## config.mk

```make
export PLATFORM = ihp-sg13g2
export DESIGN_NAME = gray_counter_core
export DESIGN_NICKNAME = d
export VERILOG_FILES = /design/src/rtl/gray_counter_pkg.sv /design/src/rtl/gray_step_checker.sv /design/src/rtl/gray_counter_core.sv
export SDC_FILE = /design/constraint.sdc
export NUM_CORES = 1
export LEC_CHECK = 0
export BUFFER_PORTS_ARGS = -buffer_cell sg13g2_buf_2
export CORE_AREA = 18 18 81 84
export DETAILED_ROUTE_END_ITERATION = 6
export DIE_AREA = 0 0 99 102
export PLACE_DENSITY_LB_ADDON = 0.2
export SYNTH_ARGS = -nofsm -noshare
export SYNTH_HDL_FRONTEND = slang
export SYNTH_SLANG_ARGS = --single-unit
```

## constraint.sdc

```tcl
create_clock -name clk -period 0.8 [get_ports clk]
set_input_delay 0.12 -clock clk [delete_from_list [all_inputs] [get_ports clk]]
set_output_delay 0.12 -clock clk [all_outputs]
set_load 0.05 [all_outputs]
```

## src/rtl/gray_counter_pkg.sv

```systemverilog
// Shared constants and binary/Gray conversion helpers for the Gray-code counter.
// Helpers operate on MAX_WIDTH bits; callers zero-extend narrower values and truncate results.
package gray_counter_pkg;

    localparam int unsigned DEFAULT_WIDTH = 3;
    localparam int unsigned MAX_WIDTH     = 16;

    function automatic logic [MAX_WIDTH-1:0] bin2gray(input logic [MAX_WIDTH-1:0] value);
        return value ^ (value >> 1);
    endfunction

    // Prefix XOR from the MSB down; zero upper bits leave narrow results intact.
    function automatic logic [MAX_WIDTH-1:0] gray2bin(input logic [MAX_WIDTH-1:0] value);
        logic [MAX_WIDTH-1:0] bin;
        bin[MAX_WIDTH-1] = value[MAX_WIDTH-1];
        for (int i = MAX_WIDTH - 2; i >= 0; i--) begin
            bin[i] = bin[i+1] ^ value[i];
        end
        return bin;
    endfunction

endpackage

```

## src/rtl/gray_step_checker.sv

```systemverilog
// Simulation-only monitor: gray must step by exactly one bit and must encode the binary count.
// Instantiated by gray_counter_core only when GRAY_COUNTER_STEP_CHECK_EN is defined.
module gray_step_checker
    import gray_counter_pkg::*;
#(
    parameter int unsigned WIDTH = DEFAULT_WIDTH
) (
    input logic             clk,
    input logic             rst,
    input logic [WIDTH-1:0] count,
    input logic [WIDTH-1:0] gray
);

    logic             seen_rst;
    logic             seen_rst_q;
    logic             rst_q;
    logic [WIDTH-1:0] gray_q;

    // Values sampled at an edge are the result of the previous edge; history lags by one more.
    always_ff @(posedge clk) begin
        if (!rst) begin
            seen_rst <= 1'b1;
        end
        seen_rst_q <= seen_rst;
        rst_q      <= rst;
        gray_q     <= gray;

        if (seen_rst) begin
            assert (count == WIDTH'(gray2bin(MAX_WIDTH'(gray))))
            else $error("gray_step_checker: gray %0h does not encode count %0h", gray, count);
        end
        if (seen_rst_q && rst_q) begin
            assert ($countones(gray ^ gray_q) == 1)
            else $error("gray_step_checker: gray stepped %0h -> %0h", gray_q, gray);
        end
    end

endmodule

```

## src/rtl/gray_counter_core.sv

```systemverilog
// Free-running binary counter with a registered Gray-code copy updated on the same edge.
// Define GRAY_COUNTER_STEP_CHECK_EN to compile in the gray_step_checker monitor.
module gray_counter_core
    import gray_counter_pkg::*;
#(
    parameter int unsigned WIDTH = DEFAULT_WIDTH
) (
    input  logic             clk,
    input  logic             rst,
    output logic [WIDTH-1:0] o_o,
    output logic [WIDTH-1:0] gray
);

    logic [WIDTH-1:0] count_next;
    logic [WIDTH-1:0] gray_next;

    // Gray is encoded from the next count so both registers load together, glitch-free.
    always_comb begin
        count_next = o_o + WIDTH'(1);
        gray_next  = WIDTH'(bin2gray(MAX_WIDTH'(count_next)));
    end

    always_ff @(posedge clk) begin
        if (!rst) begin
            o_o  <= '0;
            gray <= '0;
        end else begin
            o_o  <= count_next;
            gray <= gray_next;
        end
    end

`ifdef GRAY_COUNTER_STEP_CHECK_EN
    gray_step_checker #(
        .WIDTH (WIDTH)
    ) u_step_checker (
        .clk   (clk),
        .rst   (rst),
        .count (o_o),
        .gray  (gray)
    );
`else
    // No monitor in the default build; port behaviour is unchanged.
`endif

endmodule

```

==> results of run 1 <==
==> layer usage <==
layer / part of all wire / routed length, um / vias to the layer above
Metal1: - / - / 78
Metal2: 0.32 / 198 / 60
Metal3: 0.68 / 412 / 0
Metal4: 0 / 0 / 0
Metal5: 0 / 0 / -
==> path summary, 6_finish.rpt <==
kind / endpoint / slack (ns) / startpoint
max reg2reg: gray[1]$_SDFF_PN0_ / 0.21 / o_o[0]$_SDFF_PN0_
min reg2reg: gray[0]$_SDFF_PN0_ / 0.33 / o_o[1]$_SDFF_PN0_
max: o_o[0] / 0.11 / o_o[0]$_SDFF_PN0_
min: o_o[1]$_SDFF_PN0_ / 0.15 / rst
==> logic make-up after synthesis <==
group / after synthesis / synth area share
and+or+nand+nor: 7 / 0.1857
buffers and inverters: 1 / 0.01905
muxes: 2 / 0.09524
DFF: 5 / 0.6429
xor gates and xnor gates: 1 / 0.03810
other: 1 / 0.01905
==> where the power goes <==
group          switching (mW)  internal, mW  total, mW
clock network          0.0623        0.0772      0.140
registers              0.0119         0.363      0.375
logic                  0.0569        0.0311     0.0880
total                   0.131         0.471      0.602
==> area by class of cell <==
cell class / instances / area, sq um
fillers: 303 / 3511
flip-flops and latches: 5 / 244.9
multi-input cells: 10 / 121.6
repair buffers: 7 / 63.50
tie cells: 5 / 36.29
clock buffers: 3 / 27.22
clock inverters: 1 / 5.443
==> sequential cells by signal, indices dropped and copies added (netlist names) <==
| signal | cells |
|---|---|
| o_o | 2 |
| gray | 3 |
==> cells in the final DEF (no fill, tap or decap) <==
cell type	synthesis	layout
and2_1	2	2
xor2_1	1	1
inv_1	0	1
nor2b_1	2	2
buf_2	0	10
nor2b_2	1	1
nand2_2	1	1
tiehi	1	5
nor2_2	1	1
mux2_1	2	2
dfrbpq_1	5	5
==> results.txt, run 1 <==
- Total Power Consumption: 602.3 uW
- Largest net degree at the start of global routing: 6
* Most crowded layer after global routing: Metal3
- Pwr dens: 1207 nW/um^2
* Initial standard-cell utilization of the core: 0.09502
- Max-cap violations in this run came to 0.
* Nature of the critical path startpoint: flop
- Worst Hold Class: input port to flop
- Die Ht: slightly above 100 um
- In the final layout, the share of cells above drive strength 1 is 0.4194.
* Fraction of the yosys area taken by sequential cells: 0.6429
- For the worst setup path, the data arrival time is around 0.57 ns.
- I/O pin total: 8
- Number of port buffers: 7
- Total count of max-transition violations in the final report: 0
- Largest clock skew in the final design: ~0.0044 ns
- Well-Tap Cells: 0
- In the global route stage, Metal2 resource usage came out at 0.01598.
* Antenna viol nets, final: 0
- For this run, the total global-route usage over all layers was measured as 0.01074.
* Detailed Place HPWL: slightly below 500 um
- Last weighted congestion value of the routability-driven placer: between 0.4 and 0.5
- Number of max-fanout violations in the final report: 0
* Number of distinct library cells after synthesis: 10
* Post-Layout Inst Area: approximately 500 sq um
- Ranking of synthesized cells by instance count: dfrbpq_1 (5), and2_1 (2), mux2_1 (2), nor2b_1 (2)
* Worst Setup Path Type: flop to output port
- For this run, the detailed router's first-pass iteration total came to 2.
- The first global-routing pass estimated around 960 um of wire.
* Via count of the first global-routing pass: 149
- After the flow finishes, the layout carries non-filler instances totaling 31.
- Maximum ir drop on the vdd rail: about 1.8 mV
* Antenna violations before repair: 0
* Row Count: 17
- At the pin with the least slew margin, the transition time is around 0.13 ns.
- In this run the worst path has a maximum fanout of 5.
- In this run the tightest slew margin relative to its limit is 0.9494.
- At the end of the flow the core is filled with cells to 0.1244.
- Synthesis produced 17 cells.
- In this run the number of cells on the critical path is 1.
- Data required time at the worst endpoint: slightly below 0.7 ns
- Flip-flop and latch count after synthesis: 5
* Achievable Freq: approximately 1400 MHz
- Result of the run: complete, no violations
- Compared with the post-synthesis result, the final layout area differs by 30.95%.
- Width of the die: slightly below 100 um
- Largest delay share family, worst path: flip-flops
- For this run, the number of Yosys warnings is 1.
- The floorplan step defined a die boundary enclosing 10100 sq um.
* Buffers and inverters on the worst path: 1
- Placeable core region: 4010 sq um
* Post-route DRC violation count: 0
* Worst-path clk slew: around 0.04 ns
- The biggest area contributor in the post-synthesis netlist is dfrbpq_1.
- The number of antenna diodes in the final layout is 0.
- The worst register-to-register path has a depth of 2.
* Static leakage power: between 200 and 250 nW
- Routed via count divided by cell count: around 4.5
- dfrbpq_1 is the most common cell in the netlist.
* Critical-path top delay cell: dfrbpq_1
* Worst-case hold slack: roughly 0.15 ns
- Leading post-synthesis cells by cell area: dfrbpq_1 (64%), mux2_1 (9.5%), and2_1 (4.8%)
- The number of failing hold endpoints at the final stage was 0.
- Initial drt markers: 6
- Kind of end point of the critical path: output port
* Post-route clock period utilization: 0.8681
- Prior to clock tree synthesis, the placed netlist has a worst setup slack of about 0.22 ns.
- In this design, the stage delay of the slowest critical-path cell is 0.25 ns.
* Via total after detailed routing: approximately 140
- Setup repair after global routing left no endpoint under its margin.
* Number of buffers added by the clock tree synthesis step: 3
- Final min period: 0.6945 ns
- Postcts setup bufs: 0
* Overflow left after global routing: 0
- Clock Latency Late Sink: 0.14 ns
- In this run, post-CTS hold repair placed 0 buffers.
* Metal3 Usage GRT: 0.02564
- Each instance of the synthesized netlist takes up on average roughly 22 sq um.
- Of the post-synthesis cell area, the dominant cell type holds 0.6429.
* Most used DFF post-synth: dfrbpq_1
* Total cell area at the placement stage: between 400 and 500 sq um
- At the end of the flow, the number of nets in the layout was 34.
* Count of placed standard cells including taps: 27
- In this run the clock root is driven by a buf_2.
- Maximum level of the CTS H-tree: 1
- The worst hold path passes through 2 cells.
- Clock net sink count: 5
* Post_cts resized: 0
- Routed length per placed instance: just under 20 um
* GRT Metal4 Usage: 0
- Setup slack closes at about 0.11 ns.
- Post-route setup TNS: 0 ns
- Cell Chain, Critical Path: buf_2
- Setup violations remaining at the end of the flow were counted as 0.
- Netlist Area Pre-Place: roughly 380 sq um
- CTS tree: built
- Maximum buffer depth of the clock tree: 2
- The final layout contains routed wiring with a total length of approximately 600 um.
(Power assumes the default switching activity.)
==> inputs of run 2 (changes only) <==
- BUFFER_PORTS_ARGS: -buffer_cell sg13g2_buf_2 -> not set
- CTS_BUF_LIST: not set -> sg13g2_buf_2
- DONT_BUFFER_PORTS: not set -> 1
==> run 2 against run 1 <==
Clock power barely moved. Sequential power grew 5%. Count of clock-buffer cells in the layout unchanged. Combinational power fell by 33%. Critical path depth did not move. Non-clock buffer count decreased by 4. Die area unchanged. Highest routed layer unchanged.
==> results.txt, run 2 (synthesis gave the netlist of run 1 again) <==
* Result of the run: complete, no violations
- The antenna diode count is 0 (unchanged).
- Largest delay share family, worst path: buffers and inverters
* Post-CTS Hold Fix Bufs: 0 (unchanged)
- The weighted congestion reported at the end of routability-driven placement came to 0.4892 (about the same).
* Die Ht: 102 um (unchanged)
* Cell-internal power: 462.2 uW (-1.9%)
- Kind of end point of the critical path: output port
- The via-per-instance ratio came to 4.778 (+7.3%).
- The area taken by flip-flops and latches came to 244.9 sq um (unchanged).
* CTS tree: built
- The total global-route track usage is 0.01012 (-0.0006258).
* Final min period: 0.7468 ns (+0.05227 ns)
- Total cell area at the placement stage: 428.2 sq um (-8.2%)
- Transition time at the pin with the least slew margin: 0.2318 ns (+0.1048 ns)
- Area of the multi-input gates: 121.6 sq um (unchanged)
- Final setup violation count: 0 (unchanged)
* I/O pin total: 8 (unchanged)
- The post-route non-filler standard cell count is 27 (-13%).
- Fin. Hold Viols: 0 (unchanged)
* Data required time at the worst endpoint: 0.68 ns (about the same)
- Register with the most flip-flops: gray
- Clock net sink count: 5 (unchanged)
- Maximum single-stage delay on the critical path: 0.25 ns (about the same)
- The highest attainable clock frequency is 1339 MHz (-7.0%).
- Buffers and inverters on the worst path: 1 (unchanged)
- Die Footprint: 10100 sq um (unchanged)
* Top Registers: gray: 3 flops, o_o: 2 flops
* Relative contribution of combinational cells to total power: 0.101 (-0.045)
- The number of violations of the max-capacitance limit was 0 (unchanged).
* Post-route DRC violation count: 0 (unchanged)
* Largest clock skew in the final design: 0.0006819 ns (-0.003728 ns)
- Net switching power figure: 125.4 uW (-4.4%)
* Number of max-fanout violations in the final report: 0 (unchanged)
- Worst-case hold slack: 0.06231 ns (-0.08817 ns)
- The share of cells above drive strength 1 came to 0.2963 (-0.1231).
- Clock root cell: buf_2
- Number of port buffers: 0 (-7)
- Count of placed standard cells including taps: 23 (-15%)
* Area growth from synthesis to final layout: 20.95%
- Nature of the critical path startpoint: flop
- Fill count: 305 (+0.66%)
- Antenna viol nets, final: 0 (unchanged)
* Switching fraction of total power: 0.2133 (-0.004410)
- Setup repair after global routing left no endpoint under its margin.
* Width of the die: 99 um (unchanged)
* Total count of max-transition violations in the final report: 0 (unchanged)
* Total Power Consumption: 587.8 uW (-2.4%)
- CP Data Arrival Time: 0.63 ns (+0.06 ns)
* Post-route clock period utilization: 0.9335 (+0.06534)
* Overflow left after global routing: 0 (unchanged)
* First-pass iteration count of the detailed router: 2 (unchanged)
- The setup path with the least slack is of type flop to output port.
- Maximum level of the CTS H-tree: 1 (unchanged)
- Wire length of the first global-routing pass: 900 um (-6.0%)
- Clk network pwr share: 0.233 (about the same)
- Relative slew slack: 0.9075 (-0.04181)
- The average detailed-routed wire length per instance was 21.81 um (+11%).
- The total number of vias is 129 (-6.5%).
- The effective utilization at floorplan was 0.09502 (unchanged).
* Placeable core region: 4010 sq um (unchanged)
* Critical-path top delay cell: buf_1
- The floorplan row count is 17 (unchanged).
- Maximum buffer depth of the clock tree: 2 (unchanged)
* R2R setup slack: 0.22 ns (about the same)
* Total routed wirelength: 589 um (-3.4%)
- Max reg flops: 3 (unchanged)
- The worst IR drop on VDD is 2.771 mV (+56%).
* Antenna violations before repair: 0 (unchanged)
- Post-Layout Inst Area: 460.9 sq um (-7.6%)
- The total number of tap cells is 0 (unchanged).
- Post-route setup TNS: 0 ns (unchanged)
* Largest net degree at the start of global routing: 6 (unchanged)
- The initial DRC count is 9 (+3).
* Postcts setup bufs: 0 (unchanged)
- The latest clock arrival within the worst-skew pair is 0.14 ns (about the same).
- The worst-path maximum fanout is 5 (unchanged).
- The power density of the placed cells came to 1276 nW/um^2 (+5.7%).
- The leakage power is 222.3 nW (+1.1%).
- The share of total power in sequential cells came to 0.666 (+0.044).
- The CTS buffer count came to 3 (unchanged).
- The number of nets in the finished design is 30 (-12%).
- Most frequent cells in the layout: buf_2 (5), dfrbpq_1 (5), tiehi (5)
- The number of gates resized after cts came to 0 (unchanged).
- The tightest min-delay check is of the input port to flop type.
- Cell Chain, Critical Path: buf_1
* Via count of the first global-routing pass: 141 (-5.4%)
* Worst-path clk slew: 0.04 ns (about the same)
[run 2: through the flow]
stage	utilization	setup WS [ns]
floorplan	-	0.07531
global placement	0.1068	0.2119
detailed placement	0.1068	0.2048
CTS	0.1149	0.03848
global route	0.1149	0.007431
finish	0.1149	0.05322
[run 2: power groups by stage]
stage | Sequential (mW) | Clock (mW) | Combinational [mW]
after floorplan | 0.412 | 0 | 0.0303
after global placement | 0.395 | 0 | 0.0581
after detailed placement | 0.396 | 0 | 0.0591
after CTS | 0.393 | 0.145 | 0.0594
after global routing | 0.394 | 0.154 | 0.0637
final | 0.392 | 0.137 | 0.0591
[run 2: area by class of cell]
| class | count | area share |
|---|---|---|
| multi-input combinational | 10 | 0.2638 |
| clock buffer | 3 | 0.05906 |
| timing repair buffer | 3 | 0.05512 |
| clock inverter | 1 | 0.01181 |
| sequential | 5 | 0.5315 |
| tie | 5 | 0.07874 |
[run 2: path summary, 6_finish.rpt]
check	end	startpoint	depth (start not counted)
max	o_o[1]	o_o[1]$_SDFF_PN0_	1
min	o_o[1]$_SDFF_PN0_	rst	1
max reg2reg	o_o[0]$_SDFF_PN0_	o_o[0]$_SDFF_PN0_	2
min reg2reg	gray[0]$_SDFF_PN0_	o_o[1]$_SDFF_PN0_	1
[run 2: layer usage]
layer	up-vias	track usage	wire length [um]
Metal1	70	-	-
Metal5	-	0	0
Metal3	0	0.02378	394
Metal2	59	0.01551	194
Metal4	0	0	0
==> inputs of run 3 (changes only) <==
- CTS_BUF_LIST: sg13g2_buf_2 -> not set
- REMOVE_ABC_BUFFERS: not set -> 1
==> run 3 against run 2 <==
Sequential share of layout area shrank 0.21 points. Largest cell class unchanged. Register-to-register slack lost 0.02 ns. Clock skew is 0.0028 ns higher. Final cell count did not move. Via count is 7.8% lower. Fmax grew 6.5%.
==> results.txt, run 3 (synthesis gave the netlist of run 1 again) <==
- The area taken by flip-flops and latches was 244.9 sq um (unchanged).
* CTS tree: built
- The deepest clock path buffer count came to 2 (unchanged).
* Post-route setup TNS: 0 ns (unchanged)
* Wire length of the first global-routing pass: 936 um (+4.0%)
- The max-fanout violation count is 0 (unchanged).
- Count of placed standard cells including taps: 23 (unchanged)
* Worst-path clk slew: 0.04 ns (about the same)
* Die Footprint: 10100 sq um (unchanged)
- The total number of vias is 119 (-7.8%).
- The worst setup path is captured at an output port.
- The worst-path maximum fanout came to 3 (-2).
* Post_cts resized: 0 (unchanged)
* Largest net degree at the start of global routing: 6 (unchanged)
* Static leakage power: 221.2 nW (-0.50%)
- Most common library cell in the layout ignoring fill and taps: buf_2
- Relative slew slack: 0.9118 (+0.004268)
* Net switching power figure: 126.5 uW (+0.90%)
- Largest delay share family, worst path: buffers and inverters
- Startpoint of the most critical register-to-register path: o_o[1]$_SDFF_PN0_
* Worst Hold Class: input port to flop
- The worst setup path is launched from a flop.
* Fin. Hold Viols: 0 (unchanged)
- Largest clock skew in the final design: 0.003443 ns (+0.002761 ns)
- The die height is 102 um (unchanged).
- The worst endpoint data arrival time was 0.58 ns (-0.05 ns).
- The count of TritonRoute iterations in the first routing pass is 2 (unchanged).
- Row Count: 17 (unchanged)
- Buffers and inverters on the worst path: 1 (unchanged)
* Area growth from synthesis to final layout: 21.43%
- I/O pin total: 8 (unchanged)
- The part of the total power dissipated in combinational logic was 0.105 (+0.004).
- Total count of max-transition violations in the final report: 0 (unchanged)
- The number of nets in the finished design was 30 (unchanged).
- The initial antenna violation count is 0 (unchanged).
* Register with the most flip-flops: gray
- Global-route total usage across every layer: 0.01043 (+0.0003129)
- The antenna diode count came to 0 (unchanged).
- The final number of setup-violating endpoints was 0 (unchanged).
- The number of levels in the clock H-tree was 1 (unchanged).
* Postcts setup bufs: 0 (unchanged)
- The weighted congestion reported at the end of routability-driven placement is 0.4718 (-3.6%).
* Maximum ir drop on the vdd rail: 2.169 mV (-22%)
* Total routed wirelength: 602 um (+2.2%)
- The effective utilization at floorplan came to 0.09502 (unchanged).
- Initial drt markers: 13 (+4)
- Detailed placement finished with a half-perimeter wire length of 485.5 um.
* Routed length per placed instance: 22.30 um (+2.2%)
* Share of post-route cells with drive strength above 1: 0.3333 (+0.03704)
* Post-CTS Hold Fix Bufs: 0 (unchanged)
- Top Registers: gray: 3 flops, o_o: 2 flops
- R2R setup slack: 0.20 ns (-0.02 ns)
- The number of violations of the max-capacitance limit came to 0 (unchanged).
- Setup repair after global routing missed its margin: no
* Cell-internal power: 463.3 uW (+0.24%)
- Clock root cell: buf_2
- Pwr dens: 1275 nW/um^2 (about the same)
- Min-delay src: rst
* Final min period: 0.7009 ns (-0.04590 ns)
- Via count of the first global-routing pass: 134 (-5.0%)
- Achievable Freq: 1427 MHz (+6.5%)
- Clock Latency Late Sink: 0.14 ns (about the same)
* Switching fraction of total power: 0.2145 (+0.001114)
- Placeable core region: 4010 sq um (unchanged)
- The leftover overflow at the end of global routing came to 0 (unchanged).
* Well-Tap Cells: 0 (unchanged)
- The number of clock sinks seen by CTS was 5 (unchanged).
- Data required time at the worst endpoint: 0.68 ns (about the same)
- Number of buffers added by the clock tree synthesis step: 3 (unchanged)
- Area of the multi-input gates: 121.6 sq um (unchanged)
- Walking the worst path, the cells encountered are buf_2.
* Width of the die: 99 um (unchanged)
- Most frequent cells in the layout: buf_2 (6), dfrbpq_1 (5), tiehi (5)
- The via-per-instance ratio is 4.407 (-7.8%).
- The number of buffer cells added on primary ports was 0 (unchanged).
* Seq pwr share: 0.663 (-0.003)
* Post-route clock period utilization: 0.8761 (-0.05738)
- Max reg flops: 3 (unchanged)
* Clk network pwr share: 0.232 (about the same)
* Critical-path top delay cell: buf_2
- Maximum single-stage delay on the critical path: 0.23 ns (-0.02 ns)
- Transition time at the pin with the least slew margin: 0.2211 ns (-0.01070 ns)
* Antenna viol nets, final: 0 (unchanged)
* Non-filler instance count after layout: 27 (unchanged)
- Beginning of the critical path: gray[2]$_SDFF_PN0_
- The final-layout fill cell count came to 307 (+0.66%).
* Post-route DRC violation count: 0 (unchanged)
* Result of the run: complete, no violations
- Worst Setup Path Type: flop to output port
[run 3: cell types whose count changed in the layout (fill, tap and decap cells not counted)]
cell	delta
buf_1	-1
buf_2	+1
[run 3: area by class of cell]
class | instances | area share
clock inverters | 1 | 0.01176
flip-flops and latches | 5 | 0.5294
multi-input cells | 10 | 0.2627
repair buffers | 3 | 0.05882
clock buffers | 3 | 0.05882
tie cells | 5 | 0.07843
[run 3: worst paths after layout]
path	endpoint	cells past startpoint
worst max-delay path	gray[2]	1
worst min-delay path	o_o[0]$_SDFF_PN0_	1
worst max register to register	gray[0]$_SDFF_PN0_	2
worst min register to register	gray[2]$_SDFF_PN0_	2
[run 3: worst reg2reg max path: stages (launching register included)]
cell      delay, ns
dfrbpq_1       0.23
buf_2          0.18
nor2b_1        0.06
[run 3: power groups by stage]
stage                     sequential (mW)  combinational, mW  clock (mW)
after floorplan                     0.417             0.0245           0
after global placement              0.394             0.0609           0
after detailed placement            0.395             0.0619           0
after CTS                           0.392             0.0622       0.144
after global routing                0.392             0.0676       0.166
final                               0.391             0.0621       0.137
[run 3: routing by layer]
metal | track usage | vias to the layer above | routed length (um)
Metal1 | - | 70 | -
Metal2 | 0.01504 | 49 | 199
Metal3 | 0.02527 | 0 | 403
Metal4 | 0 | 0 | 0
Metal5 | 0 | - | 0
[run 3: per-stage QoR]
step / total power [mW] / util / hold WS [ns] / setup WS [ns] / area, sq um
floorplan: 0.4413 / - / 0.2065 / -0.03583 / 402.8
global placement: 0.4546 / 0.1072 / 0.2103 / 0.2290 / 430.0
detailed placement: 0.4570 / 0.1072 / 0.2146 / 0.2145 / 430.0
CTS: 0.5976 / 0.1154 / 0.06033 / 0.08145 / 462.7
global route: 0.6249 / 0.1154 / 0.04533 / 0.04274 / 462.7
finish: 0.5901 / 0.1154 / 0.06567 / 0.09913 / 462.7
